File: config.mk
export PLATFORM = ihp-sg13g2
export DESIGN_NAME = secded_decoder_pipe
export DESIGN_NICKNAME = d
export VERILOG_FILES = /design/src/rtl/secded_decoder_pipe.sv
export SDC_FILE = /design/constraint.sdc
export NUM_CORES = 1
export LEC_CHECK = 0
export CAP_MARGIN = 20
export CORE_AREA = 20 20 199 202
export CTS_CLUSTER_DIAMETER = 200
export DETAILED_ROUTE_END_ITERATION = 12
export DIE_AREA = 0 0 219 222
export DONT_BUFFER_PORTS = 1
export PLACE_DENSITY_LB_ADDON = 0.25
export SKIP_LAST_GASP = 1
export SYNTH_ARGS = -nofsm -noshare
export SYNTH_HDL_FRONTEND = slang
export SYNTH_SLANG_ARGS = --single-unit
File: constraint.sdc
create_clock -name CLK -period 7.55 [get_ports CLK]
set_input_delay 1.51 -clock CLK [delete_from_list [all_inputs] [get_ports CLK]]
set_output_delay 1.51 -clock CLK [all_outputs]
set_load 0.05 [all_outputs]
File: src/rtl/secded_decoder_pipe.sv
// secded_decoder_pipe: two-stage Hsiao SECDED decoder with valid/ready
// stream ports, saturating error counters and a sticky first-error log.
//
// Ports:
//   CLK, RST             clock, synchronous active-high reset
//   IN_VALID/IN_READY    input handshake, E_DATA codeword, CORR_EN mode
//   OUT_VALID/OUT_READY  output handshake
//   D_DATA, SYND         (corrected) data and syndrome of output word
//   ERR, S_ERR, D_ERR    any / correctable / uncorrectable error
//   CNT_CLR, SE_CNT, DE_CNT   counter clear and saturating counts
//   LOG_CLR, LOG_VALID, LOG_SYND, LOG_UNCORR   first-error log
module secded_decoder_pipe #(
  parameter int DATA_W = 64,
  parameter int CHK_W  = 8,
  parameter int CNT_W  = 16
) (
  input  logic                    CLK,
  input  logic                    RST,
  input  logic                    IN_VALID,
  output logic                    IN_READY,
  input  logic [DATA_W+CHK_W-1:0] E_DATA,
  input  logic                    CORR_EN,
  output logic                    OUT_VALID,
  input  logic                    OUT_READY,
  output logic [DATA_W-1:0]       D_DATA,
  output logic [CHK_W-1:0]        SYND,
  output logic                    ERR,
  output logic                    S_ERR,
  output logic                    D_ERR,
  input  logic                    CNT_CLR,
  output logic [CNT_W-1:0]        SE_CNT,
  output logic [CNT_W-1:0]        DE_CNT,
  input  logic                    LOG_CLR,
  output logic                    LOG_VALID,
  output logic [CHK_W-1:0]        LOG_SYND,
  output logic                    LOG_UNCORR
);

  localparam int CW_W = DATA_W + CHK_W;

  function automatic bit col_ok(input logic [CHK_W-1:0] c);
    return ($countones(c) >= 3) && ($countones(c) % 2 == 1);
  endfunction

  function automatic int n_cols();
    int n;
    n = 0;
    for (int v = 0; v < (1 << CHK_W); v++)
      if (col_ok(CHK_W'(v))) n++;
    return n;
  endfunction

  // i-th odd-weight (>=3) value in ascending order
  function automatic logic [CHK_W-1:0] h_col(input int idx);
    int                 k;
    logic [CHK_W-1:0]   res;
    k   = 0;
    res = '0;
    for (int v = 0; v < (1 << CHK_W); v++) begin
      if (col_ok(CHK_W'(v))) begin
        if (k == idx) res = CHK_W'(v);
        k++;
      end
    end
    return res;
  endfunction

  if (DATA_W < 8 || DATA_W > 64 || n_cols() < DATA_W) begin : g_param_chk
    $error("secded_decoder_pipe: illegal DATA_W/CHK_W combination");
  end

  logic [CHK_W-1:0] w_col [DATA_W];

  for (genvar gi = 0; gi < DATA_W; gi++) begin : g_col
    localparam logic [CHK_W-1:0] C = h_col(gi);
    assign w_col[gi] = C;
  end

  logic              r_s1_v;
  logic [CW_W-1:0]   r_s1_cw;
  logic              r_s1_ce;
  logic              r_s2_v;
  logic [DATA_W-1:0] r_data;
  logic [CHK_W-1:0]  r_synd;
  logic              r_serr;
  logic              r_derr;
  logic [CNT_W-1:0]  r_se_cnt;
  logic [CNT_W-1:0]  r_de_cnt;
  logic              r_log_v;
  logic [CHK_W-1:0]  r_log_synd;
  logic              r_log_unc;

  logic              w_s2_en;
  logic              w_load;
  logic [CHK_W-1:0]  w_synd;
  logic [DATA_W-1:0] w_flip;
  logic              w_chit;
  logic              w_serr;
  logic              w_derr;
  logic [DATA_W-1:0] w_data;

  assign w_s2_en  = !r_s2_v || OUT_READY;
  assign w_load   = w_s2_en && r_s1_v;
  assign IN_READY = !(r_s1_v && r_s2_v && !OUT_READY);

  always_comb begin
    w_synd = r_s1_cw[CW_W-1:DATA_W];
    for (int i = 0; i < DATA_W; i++)
      if (r_s1_cw[i]) w_synd = w_synd ^ w_col[i];
    w_flip = '0;
    for (int i = 0; i < DATA_W; i++)
      if (w_synd == w_col[i]) w_flip[i] = 1'b1;
    // every column has odd weight, so a match implies odd weight
    w_chit = $onehot(w_synd);
    w_serr = (|w_flip) || w_chit;
    w_derr = (|w_synd) && !w_serr;
    w_data = r_s1_cw[DATA_W-1:0];
    if (r_s1_ce) w_data = w_data ^ w_flip;
  end

  always_ff @(posedge CLK) begin
    if (RST) begin
      r_s1_v     <= 1'b0;
      r_s1_cw    <= '0;
      r_s1_ce    <= 1'b0;
      r_s2_v     <= 1'b0;
      r_data     <= '0;
      r_synd     <= '0;
      r_serr     <= 1'b0;
      r_derr     <= 1'b0;
      r_se_cnt   <= '0;
      r_de_cnt   <= '0;
      r_log_v    <= 1'b0;
      r_log_synd <= '0;
      r_log_unc  <= 1'b0;
    end else begin
      if (IN_READY) begin
        r_s1_v <= IN_VALID;
        if (IN_VALID) begin
          r_s1_cw <= E_DATA;
          r_s1_ce <= CORR_EN;
        end
      end
      if (w_s2_en) begin
        r_s2_v <= r_s1_v;
        if (r_s1_v) begin
          r_data <= w_data;
          r_synd <= w_synd;
          r_serr <= w_serr;
          r_derr <= w_derr;
        end
      end
      if (CNT_CLR) begin
        r_se_cnt <= '0;
        r_de_cnt <= '0;
      end else begin
        if (w_load && w_serr && !(&r_se_cnt))
          r_se_cnt <= r_se_cnt + CNT_W'(1);
        if (w_load && w_derr && !(&r_de_cnt))
          r_de_cnt <= r_de_cnt + CNT_W'(1);
      end
      // a clear in the same cycle as a new error still captures it
      if (w_load && (w_serr || w_derr) && (!r_log_v || LOG_CLR)) begin
        r_log_v    <= 1'b1;
        r_log_synd <= w_synd;
        r_log_unc  <= w_derr;
      end else if (LOG_CLR) begin
        r_log_v <= 1'b0;
      end
    end
  end

  assign OUT_VALID  = r_s2_v;
  assign D_DATA     = r_data;
  assign SYND       = r_synd;
  assign S_ERR      = r_serr;
  assign D_ERR      = r_derr;
  assign ERR        = r_serr || r_derr;
  assign SE_CNT     = r_se_cnt;
  assign DE_CNT     = r_de_cnt;
  assign LOG_VALID  = r_log_v;
  assign LOG_SYND   = r_log_synd;
  assign LOG_UNCORR = r_log_unc;

endmodule

# ---- After elaboration in Yosys (flattened, before gate mapping)
# Index checks and enable logic that the tools add are counted.
dict set report word_totals {
  in_bits 79
  output_inout_bits 119
  ff_bits 191
}
dict set report classes {
  mux 131
  reduce_logical 30
  bitwise 66
  n_addsub 9
  eq_ne 65
}
# cell count
set op_table {}
lappend op_table {{$eq 8x7->1 const B} 31}
lappend op_table {{$mux 7} 31}
lappend op_table {{$not 3->3} 41}
lappend op_table {{$eq 8x6->1 const B} 15}
lappend op_table {{$not 5->5} 22}
lappend op_table {{$mux 6} 15}
lappend op_table {{$mux 1} 66}
lappend op_table {{$mux 64} 1}
lappend op_table {{$reduce_or 64->1} 1}
lappend op_table {{$xor 64x64->64} 1}
lappend op_table {{$eq 8x5->1 const B} 7}
lappend op_table {{$eq 8x8->1 const B} 7}
lappend op_table {{$mux 8} 7}
lappend op_table {{$mux 5} 7}
lappend op_table {{$add 16x1->16 const B} 2}
lappend op_table {{$reduce_and 16->1} 2}
lappend op_table {{$eq 8x4->1 const B} 3}
lappend op_table {{$mux 4} 3}
lappend op_table {{$logic_and 1x1->1} 10}
lappend op_table {{$add 1x1->2} 4}
lappend op_table {{$eq 8x3->1 const B} 1}
lappend op_table {{$reduce_or 8->1} 1}
lappend op_table {{$logic_not 1->1} 7}
lappend op_table {{$not 7->7} 1}
lappend op_table {{9 further kinds} 15}

# ---- Logic depth before layout (Yosys ltp)
# Gate-level depths: netlist of the first run.
dict set report logic_depth {
  ltp_word 139
  depth_mapped 19
  depth_no_buf 14
}

# ---- Least setup slack after synthesis of the first run
# OpenSTA, ideal clock, no wires.
dict set report synth_path {
  path_kind {input -> output}
  start {input port OUT_READY}
  end {output port IN_READY}
  stages 3
  t_arrival_ps 1917
  setup_slack_ps 4123
  required_ps 6040
  cell_sequence {nand2b_1 > or2_1 > buf_1}
}
dict set report synth_via {
  elab_chain_len 3
}
# element line_no
set synth_lines {}
lappend synth_lines {{start, declared} 24} ;# input logic OUT_READY,
lappend synth_lines {{$logic_not 1->1} 104} ;# assign IN_READY = !(r_s1_v && r_s2_v && !OUT_READY);
lappend synth_lines {{$logic_and 1x1->1} 104}
lappend synth_lines {{$logic_not 1->1} 104}
lappend synth_lines {{end, declared} 20} ;# output logic IN_READY,
# No other way between the ends.

# ---- Final worst setup path of the first run
dict set report layout_path {
  start {register r_s1_cw[23]}
  end {register r_se_cnt[9] (netlist: SE_CNT[9])}
}
dict set report layout_via {
  elab_chain_len 70
}
# element line_no
set layout_lines {}
lappend layout_lines {{start, declared} 80} ;# logic [CW_W-1:0] r_s1_cw;
lappend layout_lines {{start signal, assigned} 124} ;# r_s1_cw <= '0;
lappend layout_lines {{start signal, assigned} 140} ;# r_s1_cw <= E_DATA;
lappend layout_lines {{$mux 6 (*)} 109} ;# if (r_s1_cw[i]) w_synd = w_synd ^ w_col[i];
lappend layout_lines {{$not 5->5 (no line)} n/a}
lappend layout_lines {{$mux 6 (*)} 109}
lappend layout_lines {{$not 5->5 (no line)} n/a}
lappend layout_lines {{$mux 6 (*)} 109}
lappend layout_lines {{$mux 7 (*) (3 in a row)} 109}
lappend layout_lines {{$not 3->3 (no line)} n/a}
lappend layout_lines {{$mux 7 (*)} 109}
lappend layout_lines {{[... 51 more ...]} n/a}
lappend layout_lines {{$not 5->5 (no line)} n/a}
lappend layout_lines {{$mux 8 (*)} 109}
lappend layout_lines {{$add 1x1->2 (implied by the code)} 114} ;# w_chit = $onehot(w_synd);
lappend layout_lines {{$add 2x2->3 (implied by the code)} 114}
lappend layout_lines {{$add 3x3->4 (implied by the code)} 114}
lappend layout_lines {{$eq 4x1->1} 114}
lappend layout_lines {{$logic_or 1x1->1 (*)} 115} ;# w_serr = (|w_flip) || w_chit;
lappend layout_lines {{$logic_and 1x1->1 (*) (2 in a row)} 157} ;# if (w_load && w_serr && !(&r_se_cnt))
lappend layout_lines {{end signal, assigned} 158} ;# r_se_cnt <= r_se_cnt + CNT_W'(1);
lappend layout_lines {{end, declared} 87} ;# logic [CNT_W-1:0] r_se_cnt;
# Mark *: on every way between the ends. The rest lies on a longest branch, timed or not.
# A chain may end at the register's enable or synchronous reset.

==> results of run 1 <==
==> metal layers <==
metal / vias to the layer above / global-route usage (%) / share of wire [%]
Metal5: - / 0 / 0.21
Metal4: 11 / 0.1197 / 3.5
Metal3: 315 / 19.84 / 46
Metal2: 4240 / 30.78 / 50
Metal1: 4682 / - / -
==> power groups by stage <==
stage	combinational [mW]	clock (mW)	sequential, mW
finish	1.44	0.948	1.58
global placement	1.36	0	1.59
global route	1.56	0.993	1.59
detailed placement	1.39	0	1.59
floorplan	1.30	0	1.57
CTS	1.40	0.952	1.58
==> path summary, 6_finish.rpt <==
check	from	endpoint	slack (ns)	cells after the start
worst max-delay path	r_s1_cw[23]$_SDFFE_PP0P_	SE_CNT[9]$_SDFFE_PP0P_	3.80	17
worst max register to register	r_s1_cw[23]$_SDFFE_PP0P_	SE_CNT[9]$_SDFFE_PP0P_	3.80	17
worst min register to register	r_s1_cw[66]$_SDFFE_PP0P_	r_s1_cw[66]$_SDFFE_PP0P_	0.31	2
worst min-delay path	r_s1_cw[66]$_SDFFE_PP0P_	r_s1_cw[66]$_SDFFE_PP0P_	0.31	2
==> critical path, delay by kind of cell, from the launching register on <==
kind	cells	cell delay, ns
xor gates and xnor gates	7	1.65
AOI/OAI and AO/OA	2	0.15
muxes	1	0.24
and+or+nand+nor	4	0.77
buffers and inverters	3	0.55
DFF	1	0.25
==> Yosys cell counts (all sizes together) (2+ instances only) <==
cell    instances  area, sq um
nand3b          4        50.80
a221oi          2        29.03
xnor2         174         2526
dfrbpq        191         9357
a22oi           4        43.39
mux2           12        223.2
and3            7        88.91
nand2b         23        208.7
nand2         184         1335
nor2b           6        54.43
a21oi         132         1203
nor2          222         1618
and2           25        226.8
xor2           52        754.8
o21ai          25        226.8
buf            90        814.7
nand4          16        174.2
nor3           67        615.1
inv            19        103.4
or3            17        217.7
or2             6        56.25
nand3          22        199.6
and4            5        72.58
a21o           11        139.7
==> sequential cells by signal, summed over array words and instances, names as in the netlist <==
register    count
S_ERR           1
SYND            8
D_DATA         64
OUT_VALID       1
LOG_SYND        8
r_s1_v          1
LOG_VALID       1
SE_CNT         16
DE_CNT         16
r_s1_cw        72
LOG_UNCORR      1
D_ERR           1
r_s1_ce         1
==> cells by family (layout without fill, tap and decap cells) <==
group | Yosys count | in the layout | synth area share [%]
xor+xnor | 226 | 226 | 16.10
flops | 191 | 191 | 45.93
mux | 12 | 12 | 1.095
compound gates | 174 | 174 | 8.060
simple gates | 605 | 605 | 24.20
other cells | 1 | 191 | 0.03563
buf+inv | 110 | 134 | 4.578
==> cell type report <==
class / instances / area, sq um
inverter: 19 / 103.4
clock buffer: 49 / 1504
timing repair buffer: 65 / 471.7
clock inverter: 1 / 5.443
tie: 191 / 1386
fill: 1516 / 8820
multi-input combinational: 1017 / 10080
sequential: 191 / 9357
==> reports/metrics.cfg, run 1 <==
[route]
drt-metal2-wl_um = 22930
dr_wl_metal4_um = 1578
routed-via-count = 9248
vias_per_cell = 6.033
route.metal3.wl_um = 20870
finalWirelength_um = 45480
drtAntennaViolNets = 0
first_pass_iters = 5
drt_iter0_drc = 611
drc_errors = 0
post_drt_wl_per_cell_um = 29.66

[status]
status = complete, but fails checks
violations = fanout limit

[floorplanning]
start_util_pct = 64.22
num_rows = 47
die_h_um = 222
core-area_sq_mm = 0.03172
die_width_um = 219
io_pins = 198
tapcell.inserted = 0
die_area_sq_mm = 0.04862

[yosys]
seq_area_frac_synth_pct = 45.93
ys_types = 36
synth_cells = 1319
syn_avg_cell_area_sq_um = 15.45
syn_area_sq_mm = 0.02037
ys_warn_count = 1
ys_ff_latch = 191
synth_ff_type = dfrbpq_1

[cells_and_area]
design_area_sq_mm = 0.02290
final_common_cell = nor2_1
drive_above_1_share_pct = 3.783
antennaDiodeCount = 0
nets = 1613
final_util_pct = 72.20
syn_to_final_growth_pct = 12.42
final_cell_mix = nor2_1 (220), dfrbpq_1 (191), tiehi (191)
fin_cells = 1533

[sta]
setup_viol = 0
rsz0062_at_grt = false
tightestPinTransition_ns = 0.4661
fmax_mhz = 266.9
relSlewSlack_pct = 81.41
hold_ws_ns = 0.3113
worst_slack_ns = 3.803
period_needed_ns = 3.747
finalSetupTns_ns = 0
slew_viol_final = 0
hold_viol = 0
period_share_pct = 49.63
finalClockSkew_ns = 0.01207
fanout_violations = 1

[power]
p_comb_share_pct = 36.3
internal_power_mw = 2.605
vdd_drop_max_mv = 6.348
p_seq_share_pct = 39.8
p_sw_mw = 1.363
pwr-share-clk_pct = 23.9
finalPower_mw = 3.969
switching_share_pct = 34.35
p_leak_nw = 657.5
power_density_mw_per_mm2 = 173.3

[min_path]
hold_path_class = reg -> reg

[clock_tree]
cts_hold_buf = 0
clockBufferDepth = 3
numCtsBuffers = 49
cts_tree = done
htree_levels = 5
post-cts-setup-buffers = 0
cts_resized = 0
path_clk_slew_ns = 0.03
cts_sinks = 191
clk_latency_ns = 0.38
cts_root_buf = buf_8

[worst_setup_path]
crit_chain = xor2_1 > xnor2_1 > xnor2_1 > xnor2_1 > xnor2_1 > xor2_1 > xnor2_1 > mux2_2 > a22oi_1 > and3_1 > nand4_1 > nor2_2 > buf_1 > buf_1 > buf_1 > or3_1 > a21oi_1
crit_fanout = 8
cp.required_ns = 7.80
max_stage_delay_ns = 0.41
worstPathArrival_ns = 3.99
cp-start-kind = flip-flop
crit_top_cell = xnor2_1
cp_slowest_cell = xor2_1
cp-end-kind = flip-flop
crit_type = reg -> reg

[placement]
dpl.cell_count = 1483
gp_congestion = 0.5533
pre_cts_ws_ns = 3.893
dp_hpwl_um = 35770
io_buffers = 0
place_area_sq_mm = 0.02139

[job]
cap_violations = 0

[global_route]
grt_usage_pct = 12.36
grt_pass1_vias = 9144
grt_pass1_wl_um = 67820
antenna_found_initial = 0
grt_max_degree = 161
grt-ovfl-total = 0

No activity file was read; power rests on OpenSTA's default activity.
==> inputs of run 2 (changes only) <==
Settings changed: CORE_AREA 20 20 199 202 to 20 20 201 204, DIE_AREA 0 0 219 222 to 0 0 221 224.
Clock period 7.55 ns to 3.8 ns, I/O delays scaled along.
==> reports/metrics.cfg, run 2 (same netlist as run 1, synthesis figures left out) <==
[worst_setup_path]
cp.required_ns = 4.04  ; -3.76 ns
worst-path-buf-inv = 3  ; unchanged
worstPathArrival_ns = 3.53  ; -0.46 ns
cp_slowest_cell = xor2_1
max_stage_delay_ns = 0.30  ; -0.11 ns
crit_chain = xor2_1 > xnor2_1 > xnor2_1 > xnor2_1 > xnor2_1 > xor2_1 > buf_1 > nand4_1 > nor2_1 > a22oi_1 > and4_1 > nand4_1 > buf_1 > nor3_2 > buf_1 > nand3_1 > a21oi_1
cp-end-kind = flip-flop
crit_type = reg -> reg
crit_top_cell = xnor2_1
cp-start-kind = flip-flop
critPathTopFamily = XOR/XNOR gates
crit_fanout = 8  ; unchanged

[clock_tree]
cts_root_buf = buf_8
cts_sinks = 191  ; unchanged
numCtsBuffers = 49  ; unchanged
clockBufferDepth = 3  ; unchanged
post-cts-setup-buffers = 0  ; unchanged
path_clk_slew_ns = 0.03  ; about the same
cts_tree = done
cts_resized = 0  ; unchanged
htree_levels = 5  ; unchanged
cts_hold_buf = 0  ; unchanged
clk_latency_ns = 0.37  ; about the same

[sta]
finalSetupTns_ns = 0  ; unchanged
setup_viol = 0  ; unchanged
hold_viol = 0  ; unchanged
slew_viol_final = 0  ; unchanged
rsz0062_at_grt = false
fanout_violations = 1  ; unchanged
hold_ws_ns = 0.3082  ; -0.003129 ns
tightestPinTransition_ns = 0.4457  ; -0.02039 ns
period_share_pct = 86.58  ; +37 points
finalClockSkew_ns = 0.008249  ; -0.003818 ns
relSlewSlack_pct = 82.22  ; +0.81 points
period_needed_ns = 3.290  ; -0.4570 ns
fmax_mhz = 304.0  ; +14%

[global_route]
antenna_found_initial = 0  ; unchanged
grt_pass1_wl_um = 69220  ; +2.1%
grt_usage_pct = 12.25  ; -0.11 points
grt_max_degree = 161  ; unchanged
grt_pass1_vias = 9328  ; +2.0%
grt-ovfl-total = 0  ; unchanged

[cells_and_area]
final_cell_mix = nor2_1 (220), dfrbpq_1 (191), tiehi (191)
antennaDiodeCount = 0  ; unchanged
largest-register = r_s1_cw
nets = 1617  ; +0.25%
fillCellCount = 1471  ; -3.0%
largest_reg_flops = 72  ; unchanged
design_area_sq_mm = 0.02293  ; +0.13%
final_common_cell = nor2_1
drive_above_1_share_pct = 3.774  ; -0.0098 points
syn_to_final_growth_pct = 12.57

[floorplanning]
core-area_sq_mm = 0.03206  ; +1.1%
start_util_pct = 63.54  ; -0.68 points
num_rows = 47  ; unchanged
die_h_um = 224  ; +0.90%
die_area_sq_mm = 0.04950  ; +1.8%
io_pins = 198  ; unchanged
tapcell.inserted = 0  ; unchanged
die_width_um = 221  ; +0.91%

[status]
violations = fanout limit
status = complete, but fails checks

[placement]
gp_congestion = 0.5558  ; +0.45%
dp_hpwl_um = 36570  ; +2.3%
io_buffers = 0  ; unchanged
place_area_sq_mm = 0.02142  ; +0.14%

[route]
drtAntennaViolNets = 0  ; unchanged
drc_errors = 0  ; unchanged
vias_per_cell = 6.055  ; +0.37%
finalWirelength_um = 45920  ; +0.97%
drt_iter0_drc = 545  ; -11%
routed-via-count = 9306  ; +0.63%
post_drt_wl_per_cell_um = 29.87  ; +0.70%
first_pass_iters = 5  ; unchanged

[power]
power_density_mw_per_mm2 = 345.0  ; +99%
p_leak_nw = 691.6  ; +5.2%
vdd_drop_max_mv = 29.68  ; +370%

[job]
cap_violations = 0  ; unchanged

[min_path]
hold_path_class = reg -> reg

run 2: worst reg2reg max path: cells and delay by family (launching register included):
family,cells,stage delay (ns)
XOR/XNOR,6,1.32
AND/OR/NAND/NOR,6,0.78
buffers and inverters,3,0.59
flip-flops,1,0.29
AO/OA/AOI/OAI,2,0.19
run 2: per-layer routing:
| layer | global-route usage, % | wire length, um | share of wire, % |
|---|---|---|---|
| Metal5 | 0 | 27 | 0.059 |
| Metal2 | 29.06 | 22220 | 48 |
| Metal4 | 0.3675 | 2010 | 4.4 |
| Metal3 | 20.42 | 21660 | 47 |
run 2: final cells by class:
cell class	count	area (sq um)	share of cell area, %
multi-input combinational	1017	10080	43.94
clock buffer	49	1504	6.559
clock inverter	1	5.443	0.02374
timing repair buffer	69	500.8	2.184
inverter	19	103.4	0.4510
tie	191	1386	6.045
sequential	191	9357	40.80
run 2: where the power goes:
part	switching (mW)	internal [mW]
logic	1.84	1.05
registers	0.244	2.90
clock network	0.637	1.25
run 2: final timing paths:
path / start / end / slack (ns) / cells after the start
max: r_s1_cw[9]$_SDFFE_PP0P_ / DE_CNT[5]$_SDFFE_PP0P_ / 0.51 / 17
min: r_s1_cw[71]$_SDFFE_PP0P_ / r_s1_cw[71]$_SDFFE_PP0P_ / 0.31 / 2
max reg2reg: r_s1_cw[9]$_SDFFE_PP0P_ / DE_CNT[5]$_SDFFE_PP0P_ / 0.51 / 17
min reg2reg: r_s1_cw[71]$_SDFFE_PP0P_ / r_s1_cw[71]$_SDFFE_PP0P_ / 0.31 / 2
run 2: stage by stage:
stage                     std cells  utilization, %  total power, mW  setup WS (ns)
after floorplan                1509               -            5.698          1.112
after global placement         1487           66.81            5.909         0.6351
after detailed placement       1487           66.81            5.972         0.5793
after CTS                      1537           71.52            7.854         0.5454
after global routing           1537           71.52            8.274         0.2331
final                          1537           71.52            7.912         0.5100
==> inputs of run 3 (changes only) <==
Settings changed: CORE_AREA 20 20 201 204 to 20 20 263 266, DIE_AREA 0 0 221 224 to 0 0 283 286, GPL_TIMING_DRIVEN set to 0.
==> reports/metrics.cfg, run 3 (same netlist as run 1, synthesis figures left out) <==
[route]
routed-via-count = 9279  ; -0.29%
post_drt_wl_per_cell_um = 32.39  ; +8.4%
drtAntennaViolNets = 0  ; unchanged
first_pass_iters = 4  ; -1
drc_errors = 0  ; unchanged
vias_per_cell = 5.661  ; -6.5%
drt_iter0_drc = 368  ; -32%
finalWirelength_um = 53090  ; +16%

[power]
vdd_drop_max_mv = 20.32  ; -32%
p_leak_nw = 2271  ; +230%
power_density_mw_per_mm2 = 368.5  ; +6.8%

[worst_setup_path]
crit_fanout = 8  ; unchanged
max_stage_delay_ns = 0.26  ; -0.04 ns
cp_slowest_cell = dfrbpq_1
worstPathArrival_ns = 3.69  ; +0.16 ns
cp-end-kind = flip-flop
crit_type = reg -> reg
cp-start-kind = flip-flop
crit_top_cell = buf_1
cp.required_ns = 4.04  ; about the same

[sta]
slew_viol_final = 0  ; unchanged
finalSetupTns_ns = 0  ; unchanged
period_needed_ns = 3.447  ; +0.1569 ns
relSlewSlack_pct = 82.67  ; +0.45 points
period_share_pct = 90.71  ; +4.1 points
fanout_violations = 1  ; unchanged
rsz0062_at_grt = false
hold_viol = 0  ; unchanged
fmax_mhz = 290.1  ; -4.6%
setup_viol = 0  ; unchanged
tightestPinTransition_ns = 0.4344  ; -0.01127 ns
finalClockSkew_ns = 0.005754  ; -0.002495 ns

[cells_and_area]
final_util_pct = 40.69  ; -31 points
final_common_cell = nor2_1
largest-register = r_s1_cw
largest_reg_flops = 72  ; unchanged
drive_above_1_share_pct = 4.637  ; +0.86 points
final_cell_mix = nor2_1 (220), dfrbpq_1 (191), tiehi (191)
nets = 1719  ; +6.3%
antennaDiodeCount = 0  ; unchanged
syn_to_final_growth_pct = 17.14

[clock_tree]
cts_tree = done
htree_levels = 5  ; unchanged
numCtsBuffers = 49  ; unchanged
clockBufferDepth = 3  ; unchanged
cts_hold_buf = 0  ; unchanged
clk_latency_ns = 0.38  ; about the same
cts_root_buf = buf_8
path_clk_slew_ns = 0.03  ; about the same
cts_sinks = 191  ; unchanged

[global_route]
grt_pass1_vias = 9565  ; +2.5%
grt_use_metal2_pct = 20.40  ; -8.7 points
top_usage_layer = Metal2
antenna_found_initial = 0  ; unchanged
grt_usage_pct = 8.611  ; -3.6 points
gr-usage-metal4_pct = 0.1611  ; -0.21 points
grt_max_degree = 17  ; -89%
grtUsagemetal3_pct = 14.51  ; -5.9 points
grt-ovfl-total = 0  ; unchanged
grt_pass1_wl_um = 75720  ; +9.4%

[floorplanning]
start_util_pct = 34.74  ; -29 points
io_pins = 198  ; unchanged
core-area_sq_mm = 0.05864  ; +83%
die_area_sq_mm = 0.08094  ; +63%
tapcell.inserted = 0  ; unchanged
num_rows = 64  ; +36%
die_width_um = 283  ; +28%
die_h_um = 286  ; +28%

[status]
status = complete, but fails checks
violations = fanout limit

[placement]
io_buffers = 0  ; unchanged
dp_hpwl_um = 43370  ; +19%
gp_congestion = 0.5272  ; -5.1%

[job]
cap_violations = 0  ; unchanged

[min_path]
hold_path_class = reg -> reg

## run 3: cell count changes in the layout (fill, tap and decap cells not counted), moves of 3 or more
| cell | before | now |
|---|---|---|
| buf_1 | 69 | 153 |
| buf_8 | 33 | 41 |
| buf_4 | 0 | 6 |
| buf_2 | 0 | 3 |
## run 3: path summary, 6_finish.rpt
kind	startpoint	end	slack [ns]	cells after the start
hold reg to reg	r_s1_cw[64]$_SDFFE_PP0P_	r_s1_cw[64]$_SDFFE_PP0P_	0.31	2
setup reg to reg	r_s1_cw[56]$_SDFFE_PP0P_	DE_CNT[14]$_SDFFE_PP0P_	0.35	26
setup / recovery	r_s1_cw[56]$_SDFFE_PP0P_	DE_CNT[14]$_SDFFE_PP0P_	0.35	26
hold / removal	r_s1_cw[64]$_SDFFE_PP0P_	r_s1_cw[64]$_SDFFE_PP0P_	0.31	2
## run 3: routing by layer
metal / vias to the layer above / wire length (um)
Metal4: 4 / 921
Metal2: 4246 / 27140
Metal5: - / 72
Metal1: 4891 / -
Metal3: 138 / 24950
## run 3: report_power, final
group | switching, mW | total, mW | internal [mW]
logic | 2.18 | 3.77 | 1.59
registers | 0.244 | 3.14 | 2.90
clock network | 0.634 | 1.89 | 1.25
total | 3.06 | 8.79 | 5.73
## run 3: layout make-up
class,instances,area [sq um]
Tie cell,191,1386
Sequential cell,191,9357
Clock buffer,49,1504
Fill cell,3679,34780
Multi-Input combinational cell,1017,10080
Buffer,91,829.2
Timing Repair Buffer,80,598.8
Clock inverter,1,5.443
Inverter,19,103.4
## run 3: critical path: cells and delay by family (launching register included)
family	cells	cell delay (ns)
DFF	1	0.26
buffers and inverters	12	1.05
and+or+nand+nor	3	0.43
AOI/OAI and AO/OA	2	0.27
xor gates and xnor gates	9	1.31
## run 3: repair_timing
action,CTS,global route
gates resized for setup,0,1
setup endpoints to repair,0,24
setup buffers,0,14
## run 3: stage by stage
step	hold WS [ns]	worst slack (ns)	power [mW]	std cells	area, sq um
final	0.3066	0.3532	8.793	1639	23860
after global routing	0.3375	0.02243	9.274	1639	23860
after CTS	0.3111	0.1462	8.670	1623	23730
after detailed placement	0.3028	0.1589	6.764	1573	22220
after global placement	0.2966	0.4194	6.547	1509	21750
after floorplan	0.2855	1.112	5.698	1509	21750
